<file path="config.mk">
export PLATFORM = asap7
export DESIGN_NAME = ram_port_arbiter_flat
export DESIGN_NICKNAME = d
export VERILOG_FILES = /design/src/rtl/ram_port_arbiter_pkg.sv /design/src/rtl/ram_port_arbiter_if.sv /design/src/rtl/ram_port_arbiter_rd_tag_pipe.sv /design/src/rtl/ram_port_arbiter.sv /design/src/flat_wrapper.sv
export SDC_FILE = /design/constraint.sdc
export NUM_CORES = 1
export LEC_CHECK = 0
export ABC_AREA = 1
export BUFFER_PORTS_ARGS = -buffer_cell BUFx4_ASAP7_75t_R
export CAP_MARGIN = 20
export CORE_ASPECT_RATIO = 1.5
export CORE_MARGIN = 2
export CORE_UTILIZATION = 40
export CORNER = BC
export DETAILED_ROUTE_END_ITERATION = 7
export PLACE_DENSITY = 0.65
export RECOVER_POWER = 25
export SLEW_MARGIN = 20
export SYNTH_ARGS = -nofsm -noshare
export SYNTH_HDL_FRONTEND = slang
export SYNTH_SLANG_ARGS = --single-unit
</file>
<file path="constraint.sdc">
# times in ps, capacitances in fF
create_clock -name clock -period 250 [get_ports clock]
set_clock_uncertainty 10 [all_clocks]
set_input_delay 12.5 -clock clock [delete_from_list [all_inputs] [get_ports clock]]
set_output_delay 12.5 -clock clock [all_outputs]
set_load 1 [all_outputs]
</file>
<file path="src/rtl/ram_port_arbiter_pkg.sv">
// Shared types and width constants for the stack-RAM port arbiter.
package ram_arb_pkg;

   localparam int ADDR_W = 16;
   localparam int DATA_W = 16;

   typedef enum logic {
      REQ_CPU = 1'b0,
      REQ_DBG = 1'b1
   } req_id_t;

   typedef struct packed {
      logic    valid;
      req_id_t id;
   } rd_tag_t;

endpackage

</file>
<file path="src/rtl/ram_port_arbiter_if.sv">
// Requester handshakes and RAM pins of the stack-RAM arbiter.
interface ram_port_arbiter_if #(
   parameter int ADDR_W = ram_arb_pkg::ADDR_W,
   parameter int DATA_W = ram_arb_pkg::DATA_W
);
   logic              req_0, req_1;
   logic              we_0, we_1;
   logic [ADDR_W-1:0] addr_0, addr_1;
   logic [DATA_W-1:0] wdata_0, wdata_1;
   logic              lock_0;
   logic              gnt_0, gnt_1;
   logic              rvalid_0, rvalid_1;
   logic [DATA_W-1:0] rdata_0, rdata_1;
   logic [ADDR_W-1:0] address_ram;
   logic              wren_ram;
   logic [DATA_W-1:0] data_ram;
   logic [DATA_W-1:0] q_ram;

   // Requesters plus the RAM itself sit on the master side.
   modport master (
      output req_0, req_1, we_0, we_1, addr_0, addr_1, wdata_0, wdata_1, lock_0, q_ram,
      input  gnt_0, gnt_1, rvalid_0, rvalid_1, rdata_0, rdata_1,
             address_ram, wren_ram, data_ram
   );

   modport slave (
      input  req_0, req_1, we_0, we_1, addr_0, addr_1, wdata_0, wdata_1, lock_0, q_ram,
      output gnt_0, gnt_1, rvalid_0, rvalid_1, rdata_0, rdata_1,
             address_ram, wren_ram, data_ram
   );
endinterface

</file>
<file path="src/rtl/ram_port_arbiter_rd_tag_pipe.sv">
// Shift register carrying read tags alongside the RAM read latency.
module rd_tag_pipe #(
   parameter int DEPTH = 2
) (
   input  logic                clock,
   input  logic                reset_n,
   input  ram_arb_pkg::rd_tag_t tag_in,
   output ram_arb_pkg::rd_tag_t tag_out
);
   import ram_arb_pkg::rd_tag_t;

   rd_tag_t stage_reg [DEPTH];

   always_ff @(posedge clock or negedge reset_n) begin
      if (!reset_n) begin
         for (int i = 0; i < DEPTH; i++) stage_reg[i] <= '0;
      end else begin
         stage_reg[0] <= tag_in;
         for (int i = 1; i < DEPTH; i++) stage_reg[i] <= stage_reg[i-1];
      end
   end

   assign tag_out = stage_reg[DEPTH-1];
endmodule

</file>
<file path="src/rtl/ram_port_arbiter.sv">
// Round-robin arbiter sharing the single-port stack RAM between CPU and debug reader.
module ram_port_arbiter #(
   parameter int ADDR_W = ram_arb_pkg::ADDR_W,
   parameter int DATA_W = ram_arb_pkg::DATA_W,
   parameter int RD_LAT = 2
) (
   input  logic               clock,
   input  logic               reset_n,
   ram_port_arbiter_if.slave  bus,
   output logic [15:0]        stall_cnt
);
   import ram_arb_pkg::req_id_t;
   import ram_arb_pkg::rd_tag_t;
   import ram_arb_pkg::REQ_CPU;
   import ram_arb_pkg::REQ_DBG;

   req_id_t           ptr_reg, ptr_next;
   logic              gnt_0, gnt_1, any_gnt, sel_we;
   req_id_t           gnt_id;
   logic [ADDR_W-1:0] sel_addr, address_reg;
   logic [DATA_W-1:0] sel_wdata, data_reg, rdata_0_reg, rdata_1_reg;
   logic              wren_reg, rvalid_0_reg, rvalid_1_reg, stall_hit;
   logic [15:0]       stall_cnt_reg;
   rd_tag_t           tag_in, tag_out;

   // Lock only ever suppresses requester 1; it never takes a grant from requester 0.
   always_comb begin
      gnt_0 = 1'b0;
      gnt_1 = 1'b0;
      if (bus.req_0 && bus.req_1) begin
         if (bus.lock_0 || ptr_reg == REQ_CPU) gnt_0 = 1'b1;
         else                                  gnt_1 = 1'b1;
      end else if (bus.req_0) begin
         gnt_0 = 1'b1;
      end else if (bus.req_1 && !bus.lock_0) begin
         gnt_1 = 1'b1;
      end
   end

   always_comb begin
      any_gnt   = gnt_0 | gnt_1;
      gnt_id    = gnt_1 ? REQ_DBG : REQ_CPU;
      sel_addr  = gnt_1 ? bus.addr_1  : bus.addr_0;
      sel_wdata = gnt_1 ? bus.wdata_1 : bus.wdata_0;
      sel_we    = gnt_1 ? bus.we_1    : bus.we_0;
      ptr_next  = ptr_reg;
      if (any_gnt) ptr_next = gnt_1 ? REQ_CPU : REQ_DBG;
      tag_in       = '0;
      tag_in.valid = any_gnt & ~sel_we;
      tag_in.id    = gnt_id;
      stall_hit    = (bus.req_0 & ~gnt_0) | (bus.req_1 & ~gnt_1);
   end

   always_ff @(posedge clock or negedge reset_n) begin
      if (!reset_n) ptr_reg <= REQ_CPU;
      else          ptr_reg <= ptr_next;
   end

   always_ff @(posedge clock or negedge reset_n) begin
      if (!reset_n) begin
         address_reg <= '0;
         data_reg    <= '0;
         wren_reg    <= 1'b0;
      end else begin
         wren_reg <= any_gnt & sel_we;
         if (any_gnt) begin
            address_reg <= sel_addr;
            data_reg    <= sel_wdata;
         end
      end
   end

   rd_tag_pipe #(.DEPTH(RD_LAT)) u_rd_tag_pipe (
      .clock   (clock),
      .reset_n (reset_n),
      .tag_in  (tag_in),
      .tag_out (tag_out)
   );

   always_ff @(posedge clock or negedge reset_n) begin
      if (!reset_n) begin
         rvalid_0_reg <= 1'b0;
         rvalid_1_reg <= 1'b0;
         rdata_0_reg  <= '0;
         rdata_1_reg  <= '0;
      end else begin
         rvalid_0_reg <= tag_out.valid && tag_out.id == REQ_CPU;
         rvalid_1_reg <= tag_out.valid && tag_out.id == REQ_DBG;
         if (tag_out.valid && tag_out.id == REQ_CPU) rdata_0_reg <= bus.q_ram;
         if (tag_out.valid && tag_out.id == REQ_DBG) rdata_1_reg <= bus.q_ram;
      end
   end

   always_ff @(posedge clock or negedge reset_n) begin
      if (!reset_n)                                  stall_cnt_reg <= '0;
      else if (stall_hit && stall_cnt_reg != 16'hFFFF) stall_cnt_reg <= stall_cnt_reg + 16'd1;
   end

   assign bus.gnt_0       = gnt_0;
   assign bus.gnt_1       = gnt_1;
   assign bus.address_ram = address_reg;
   assign bus.data_ram    = data_reg;
   assign bus.wren_ram    = wren_reg;
   assign bus.rvalid_0    = rvalid_0_reg;
   assign bus.rvalid_1    = rvalid_1_reg;
   assign bus.rdata_0     = rdata_0_reg;
   assign bus.rdata_1     = rdata_1_reg;
   assign stall_cnt       = stall_cnt_reg;
endmodule

</file>
<file path="src/flat_wrapper.sv">
// flat-port wrapper written by rule: the top's interface ports become plain ports
module ram_port_arbiter_flat import ram_arb_pkg::req_id_t; import ram_arb_pkg::rd_tag_t; import ram_arb_pkg::REQ_CPU; import ram_arb_pkg::REQ_DBG;
#(
   parameter int ADDR_W = ram_arb_pkg::ADDR_W,
   parameter int DATA_W = ram_arb_pkg::DATA_W,
   parameter int RD_LAT = 2
)
  (clock, reset_n, stall_cnt, bus_req_0, bus_req_1, bus_we_0, bus_we_1, bus_addr_0, bus_addr_1, bus_wdata_0, bus_wdata_1, bus_lock_0, bus_q_ram, bus_gnt_0, bus_gnt_1, bus_rvalid_0, bus_rvalid_1, bus_rdata_0, bus_rdata_1, bus_address_ram, bus_wren_ram, bus_data_ram);
  ram_port_arbiter_if #(.ADDR_W(ADDR_W), .DATA_W(DATA_W)) bus_i ();
  input  logic clock;
  input  logic reset_n;
  output logic [15:0] stall_cnt;
  input wire logic [$bits(bus_i.req_0)-1:0] bus_req_0;
  input wire logic [$bits(bus_i.req_1)-1:0] bus_req_1;
  input wire logic [$bits(bus_i.we_0)-1:0] bus_we_0;
  input wire logic [$bits(bus_i.we_1)-1:0] bus_we_1;
  input wire logic [$bits(bus_i.addr_0)-1:0] bus_addr_0;
  input wire logic [$bits(bus_i.addr_1)-1:0] bus_addr_1;
  input wire logic [$bits(bus_i.wdata_0)-1:0] bus_wdata_0;
  input wire logic [$bits(bus_i.wdata_1)-1:0] bus_wdata_1;
  input wire logic [$bits(bus_i.lock_0)-1:0] bus_lock_0;
  input wire logic [$bits(bus_i.q_ram)-1:0] bus_q_ram;
  output wire logic [$bits(bus_i.gnt_0)-1:0] bus_gnt_0;
  output wire logic [$bits(bus_i.gnt_1)-1:0] bus_gnt_1;
  output wire logic [$bits(bus_i.rvalid_0)-1:0] bus_rvalid_0;
  output wire logic [$bits(bus_i.rvalid_1)-1:0] bus_rvalid_1;
  output wire logic [$bits(bus_i.rdata_0)-1:0] bus_rdata_0;
  output wire logic [$bits(bus_i.rdata_1)-1:0] bus_rdata_1;
  output wire logic [$bits(bus_i.address_ram)-1:0] bus_address_ram;
  output wire logic [$bits(bus_i.wren_ram)-1:0] bus_wren_ram;
  output wire logic [$bits(bus_i.data_ram)-1:0] bus_data_ram;
  assign bus_i.req_0 = bus_req_0;
  assign bus_i.req_1 = bus_req_1;
  assign bus_i.we_0 = bus_we_0;
  assign bus_i.we_1 = bus_we_1;
  assign bus_i.addr_0 = bus_addr_0;
  assign bus_i.addr_1 = bus_addr_1;
  assign bus_i.wdata_0 = bus_wdata_0;
  assign bus_i.wdata_1 = bus_wdata_1;
  assign bus_i.lock_0 = bus_lock_0;
  assign bus_i.q_ram = bus_q_ram;
  assign bus_gnt_0 = bus_i.gnt_0;
  assign bus_gnt_1 = bus_i.gnt_1;
  assign bus_rvalid_0 = bus_i.rvalid_0;
  assign bus_rvalid_1 = bus_i.rvalid_1;
  assign bus_rdata_0 = bus_i.rdata_0;
  assign bus_rdata_1 = bus_i.rdata_1;
  assign bus_address_ram = bus_i.address_ram;
  assign bus_wren_ram = bus_i.wren_ram;
  assign bus_data_ram = bus_i.data_ram;
  ram_port_arbiter #(.ADDR_W(ADDR_W), .DATA_W(DATA_W), .RD_LAT(RD_LAT)) u_core (.clock(clock), .reset_n(reset_n), .bus(bus_i), .stall_cnt(stall_cnt));
endmodule
</file>
==> results of run 1 <==
-- cell type report --
type | count | area (sq um)
Clock inverter | 4 | 0.379
Inverter | 124 | 5.63
Tie cell | 88 | 3.85
Fill cell | 770 | 48.7
Multi-Input combinational cell | 227 | 24.9
Clock buffer | 12 | 1.56
Tap cell | 114 | 3.32
Sequential cell | 88 | 33.4
Timing Repair Buffer | 448 | 37.9
-- cells in the mapped netlist (all sizes together) (3+ instances only) --
| master | n | share of area |
|---|---|---|
| AND2 | 7 | 0.0094 |
| AO21 | 34 | 0.045 |
| AOI21 | 5 | 0.0089 |
| AOI22 | 32 | 0.071 |
| BUF | 17 | 0.023 |
| DFFASRHQN | 88 | 0.51 |
| INV | 124 | 0.086 |
| NAND2 | 26 | 0.040 |
| NOR2 | 58 | 0.079 |
| NOR3 | 3 | 0.0074 |
| OAI21 | 42 | 0.075 |
| XOR2 | 13 | 0.032 |
-- tightest hold or removal path, cell delays in order --
cell and delay, ps:
BUFx4 14, AND3x1 17, AO21x1 12, BUFx2 13, NOR2x1 6
-- cell usage in the layout, fill, tap and decap left out, drive strengths merged --
cell type	netlist	layout
TIEHI	1	88
OAI21	42	42
INV	124	128
OA21	2	2
BUF	17	460
AO21	34	34
DFFASRHQN	88	88
AOI22	32	32
XOR2	13	13
NOR2	58	58
AND2	7	7
OR2	1	1
AND3	2	2
AOI21	5	5
NOR3	3	3
NAND2	26	26
NAND3	2	2
-- worst max path at each step --
stage	startpoint	end	slack (ps)	cells past startpoint
after floorplan	u_core.stall_cnt[4]$_DFFE_PN0P_	u_core.stall_cnt[0]$_DFFE_PN0P_	56	6
after global placement	u_core.stall_cnt[1]$_DFFE_PN0P_	u_core.stall_cnt[0]$_DFFE_PN0P_	38	6
after detailed placement	u_core.stall_cnt[1]$_DFFE_PN0P_	u_core.stall_cnt[0]$_DFFE_PN0P_	35	6
after CTS	u_core.ptr_reg$_DFFE_PN0P_	bus_gnt_1	27	4
after global routing	u_core.ptr_reg$_DFFE_PN0P_	u_core.bus.address_ram[13]$_DFFE_PN0P_	18	8
final	u_core.ptr_reg$_DFFE_PN0P_	u_core.bus.address_ram[13]$_DFFE_PN0P_	23	8
-- metrics by stage --
| step | std cells | hold WS [ps] |
|---|---|---|
| after floorplan | 544 | -14.4 |
| after global placement | 819 | 20.8 |
| after detailed placement | 819 | 21.0 |
| after CTS | 1004 | -30.1 |
| after global routing | 1105 | 0.259 |
| final | 1105 | 2.60 |
-- cells by family after synthesis --
group | after synthesis | synth area share
and+or+nand+nor | 99 | 0.145
xor gates and xnor gates | 13 | 0.0319
AOI/OAI and AO/OA | 115 | 0.204
DFF | 88 | 0.510
buffers and inverters | 141 | 0.109
other | 1 | 0.000668
-- metal layers --
layer,part of all wire,wire length (um),track usage
M2,0.31,601,0.141
M3,0.51,986,0.156
M6,0,0,0
M7,0,0,0
M4,0.11,207,0.0348
M5,0.065,125,0.0412
-- where the power goes --
group          switching [mW]  leakage, nW  internal, mW
Sequential             0.0937         10.0         0.574
Clock                   0.193         1.59         0.170
Combinational           0.328         43.7         0.470
Total                   0.615         55.3          1.21
==> impl_metrics.py, run 1 <==
metrics = {
    "timing": {
        "fin_crit_sh": 0.910,
        "max_clock_freq_mhz": 4400,
        "final-setup-viol-count": 0,
        "tns_ps": 0,
        "tightestPinTransition_ps": 251,
        "slew_viol_final": 0,
        "layout_min_cycle_time_ps": 227,
        "setup_slack_ps": 22.5,
        "rsz0062_at_grt": "no",
        "hold_viol": 0,
        "slew_headroom": 0.216,
    },
    "global_route": {
        "grt_overflow": 0,
        "grt_usage": 0.0758,
        "grt_pass1_wl_um": 2800,
        "grt_max_degree": 89,
        "grt_pass1_vias": 5449,
    },
    "floorplan": {
        "fp.dieW_um": 14.4,
        "num_rows": 57,
        "start_util": 0.410,
        "core_area_sq_um": 160,
        "die_area_sq_um": 284,
        "ios": 172,
        "die_y_um": 19.7,
    },
    "clock_tree": {
        "worstSkewPairLatency_ps": 50,
        "cts_buffer_depth": 2,
        "cts_setup_buffers": 0,
        "cts_hold_buf": 169,
        "htree_levels": 3,
        "path_clk_slew_ps": 19,
        "cts-root-buf": "BUFx4",
        "ctsResizeCount": 0,
        "numCtsBuffers": 9,
        "cts_tree": "built",
        "clock-sinks": 88,
    },
    "synthesis": {
        "syn_area_per_cell_sq_um": 0.143,
        "seq_area_frac_synth": 0.510,
        "async_flop_share": 1.00,
        "ys_ff_latch": 88,
        "postSynthCellCount": 457,
        "synth-main-ff-cell": "DFFASRHQNx1",
        "synthesis.area_sq_um": 65.4,
        "synth.distinct_cells": 24,
        "ys.warnings.count": 1,
    },
    "worst_setup_path": {
        "cpPeakStageDelay_ps": 49,
        "worstPathRequired_ps": 276,
        "reg2reg_depth": 8,
        "worstSetupEndpointType": "flip-flop",
        "slowest_stage": "DFFASRHQNx1",
        "cp_top_family": "buffers and inverters",
        "reg2reg_slack_ps": 23,
        "rr_endpoint": "u_core.bus.address_ram[13]$_DFFE_PN0P_",
        "crit_chain": "NAND2x1, NAND2x1, INVx2, BUFx3, AOI22x1, BUFx2, OAI21x1, BUFx2",
        "reg2reg_from": "u_core.ptr_reg$_DFFE_PN0P_",
        "worstPathArrival_ps": 253,
        "crit_path_start_kind": "flip-flop",
        "critPathBufInv": 4,
        "cp_max_fo": 15,
        "critPathKind": "flip-flop to flip-flop",
    },
    "final_layout": {
        "nets": 1073,
        "syn_to_final_growth_pct": 69.5,
        "fin_area_sq_um": 111,
        "drive_gt1_frac": 0.505,
        "post-route-util": 0.695,
        "n_antenna_cell": 0,
    },
    "placed_design": {
        "numPortBuffers": 171,
        "dp_worst_setup_slack_ps": 35.2,
        "gp_congestion": 0.547,
        "placed_area_sq_um": 89.3,
        "dp_hpwl_um": 1320,
    },
    "detailed_routing": {
        "ant_nets": 0,
        "vias": 5953,
        "drt-vias-per-instance": 5.39,
        "drc_errors": 0,
        "drt-initial-drc-count": 78,
        "routed_wl_um": 1920,
        "routedWlPerCell_um": 1.74,
        "dr.pass1.iters": 4,
    },
    "pwr": {
        "irDropWorstVdd_v": 0.00665,
        "leakagePower_nw": 55.3,
        "power_mw": 1.83,
        "power_density_nw_per_um2": 16500,
    },
    "min_path": {
        "hold_start": "bus_we_1",
        "whs_endpoint": "u_core.u_rd_tag_pipe.stage_reg[3]$_DFF_PN0_",
        "whs_path_depth": 5,
        "hp-class": "input port to flip-flop",
    },
    "flow_run": {
        "cap_violations": 0,
    },
    "run_status": {
        "status": "finished, final reports clean",
    },
}
No activity file was read; power rests on OpenSTA's default activity.
==> inputs of run 2 (changes only) <==
--- a/config.mk
+++ b/config.mk
@@ -6,14 +6,15 @@
 export NUM_CORES = 1
 export LEC_CHECK = 0
 export ABC_AREA = 1
-export BUFFER_PORTS_ARGS = -buffer_cell BUFx4_ASAP7_75t_R
 export CAP_MARGIN = 20
 export CORE_ASPECT_RATIO = 1.5
 export CORE_MARGIN = 2
 export CORE_UTILIZATION = 40
 export CORNER = BC
 export DETAILED_ROUTE_END_ITERATION = 7
-export PLACE_DENSITY = 0.65
+export DONT_BUFFER_PORTS = 1
+export MAX_ROUTING_LAYER = M5
+export PLACE_DENSITY = 0.56
 export RECOVER_POWER = 25
 export SLEW_MARGIN = 20
 export SYNTH_ARGS = -nofsm -noshare
==> impl_metrics.py, run 2 (synthesis gave the netlist of run 1 again) <==
metrics = {
    "run_status": {
        "status": "complete, but fails checks",
        "violations": "negative hold slack",
    },
    "floorplan": {
        "die_area_sq_um": 284,
        "die_y_um": 19.7,
        "ios": 172,
        "fp.dieW_um": 14.4,
        "core_area_sq_um": 160,
        "num_rows": 57,
        "start_util": 0.410,
    },
    "flow_run": {
        "cap_violations": 0,
    },
    "global_route": {
        "grt_max_degree": 89,
        "use_m4": 0.0411,
        "m3_usage": 0.122,
        "m2_usage": 0.131,
        "grt_pass1_wl_um": 2360,
        "busiest_layer": "M2",
        "grt_overflow": 0,
        "grt_pass1_vias": 4567,
        "grt_usage": 0.0837,
    },
    "clock_tree": {
        "path_clk_slew_ps": 22,
        "htree_levels": 3,
        "cts_buffer_depth": 2,
        "cts_setup_buffers": 0,
        "cts_tree": "built",
        "numCtsBuffers": 9,
        "worstSkewPairLatency_ps": 49,
        "cts-root-buf": "BUFx4",
        "clock-sinks": 88,
    },
    "placed_design": {
        "dp_hpwl_um": 1130,
        "placed_area_sq_um": 71.9,
        "numPortBuffers": 0,
        "place_inst": 649,
        "gp_congestion": 0.613,
    },
    "timing": {
        "layout_min_cycle_time_ps": 240,
        "tns_ps": 0,
        "slew_viol_final": 0,
        "hold_viol": 16,
        "hold_ws_ps": -36.4,
        "final-setup-viol-count": 0,
        "rsz0062_at_grt": "no",
        "tightestPinTransition_ps": 311,
        "fin_crit_sh": 0.961,
        "max_clock_freq_mhz": 4160,
        "slew_headroom": 0.0275,
    },
    "final_layout": {
        "drive_gt1_frac": 0.422,
        "layout_common_cells": "298 x BUFx2, 119 x INVx1, 88 x DFFASRHQNx1, 88 x TIEHIx1, 56 x NOR2x1",
        "syn_to_final_growth_pct": 46.2,
        "layout_commonest_cell": "BUFx2",
        "fin_area_sq_um": 95.7,
        "n_antenna_cell": 0,
        "nets": 932,
        "final_cells": 964,
    },
    "worst_setup_path": {
        "reg2reg_slack_ps": 10,
        "worstSetupEndpointType": "flip-flop",
        "endpoint": "u_core.bus.address_ram[7]$_DFFE_PN0P_",
        "crit_path_start_kind": "flip-flop",
        "reg2reg_from": "u_core.ptr_reg$_DFFE_PN0P_",
        "rr_endpoint": "u_core.bus.address_ram[7]$_DFFE_PN0P_",
        "worstPathRequired_ps": 276,
        "critPathKind": "flip-flop to flip-flop",
        "cp_max_fo": 16,
        "worstPathArrival_ps": 266,
        "cp-startpoint": "u_core.ptr_reg$_DFFE_PN0P_",
        "reg2reg_depth": 10,
    },
    "pwr": {
        "power_density_nw_per_um2": 17300,
        "leakagePower_nw": 43.7,
        "irDropWorstVdd_v": 0.00587,
    },
    "detailed_routing": {
        "vias": 5409,
        "ant_nets": 0,
        "routed_wl_um": 1790,
        "drt-vias-per-instance": 5.61,
        "dr.pass1.iters": 4,
        "routedWlPerCell_um": 1.86,
        "drc_errors": 0,
        "drt-initial-drc-count": 124,
    },
    "min_path": {
        "hp-class": "input port to flip-flop",
    },
}
[run 2: cell count changes in the layout (fill, tap and decap cells not counted)]
cell / previous run / this run
INVx4: 0 / 1
BUFx4: 179 / 9
INVx5: 3 / 2
INVx3: 1 / 2
BUFx2: 271 / 298
BUFx3: 4 / 5
[run 2: power breakdown]
group          total, mW  switching (mW)  internal, mW
combinational      0.636           0.310         0.326
clock              0.349           0.195         0.153
sequential         0.669          0.0940         0.575
[run 2: layout make-up]
| type | count | area, sq um |
|---|---|---|
| Tap cell | 114 | 3.32 |
| Clock inverter | 5 | 0.437 |
| Inverter | 124 | 5.63 |
| Clock buffer | 11 | 1.39 |
| Multi-Input combinational cell | 227 | 24.9 |
| Tie cell | 88 | 3.85 |
| Sequential cell | 88 | 33.4 |
| Timing Repair Buffer | 307 | 22.8 |
| Fill cell | 781 | 63.9 |
[run 2: how the worst min path moves through the flow]
stage | from | endpoint | slack [ps] | depth (start not counted)
floorplan | reset_n | u_core.bus.address_ram[0]$_DFFE_PN0P_ | -14 | 0
global placement | reset_n | u_core.u_rd_tag_pipe.stage_reg[2]$_DFF_PN0_ | -7 | 0
detailed placement | reset_n | u_core.bus.rdata_0[11]$_DFFE_PN0P_ | -7 | 0
CTS | bus_q_ram[6] | u_core.bus.rdata_1[6]$_DFFE_PN0P_ | -48 | 1
global route | bus_wdata_0[1] | u_core.bus.data_ram[1]$_DFFE_PN0P_ | -38 | 3
finish | bus_wdata_0[1] | u_core.bus.data_ram[1]$_DFFE_PN0P_ | -36 | 3
[run 2: timing repair]
| action | in CTS | in global routing |
|---|---|---|
| hold buffers | 136 | 163 |
| hold endpoints to repair | 162 | 74 |
| setup endpoints to repair | 0 | 0 |
[run 2: per-layer routing]
metal | vias up | share of wire | wire length, um
M7 | - | 0 | 0
M6 | 0 | 0 | 0
M5 | 0 | 0.055 | 99
M4 | 87 | 0.14 | 254
M3 | 422 | 0.47 | 849
M2 | 2826 | 0.33 | 586
M1 | 2074 | - | -
[run 2: through the flow]
step	util	hold WS, ps	power, mW	setup WS (ps)
final	0.600	-36.4	1.65	9.74
after CTS	0.526	-48.4	1.55	32.3
after detailed placement	0.451	-6.51	1.10	35.5
after global routing	0.600	-38.4	1.71	4.87
after global placement	0.451	-6.55	1.10	38.2
after floorplan	-	-14.4	1.06	56.3
[run 2: critical path, cell delays in order (launching register included)]
cell and delay (ps):
DFFASRHQNx1 50, NAND2x1 22, NAND2x1 14, INVx2 26
BUFx6f 27, AOI22x1 9, BUFx2 18, OAI21x1 6
BUFx2 15, BUFx2 12, BUFx2 12
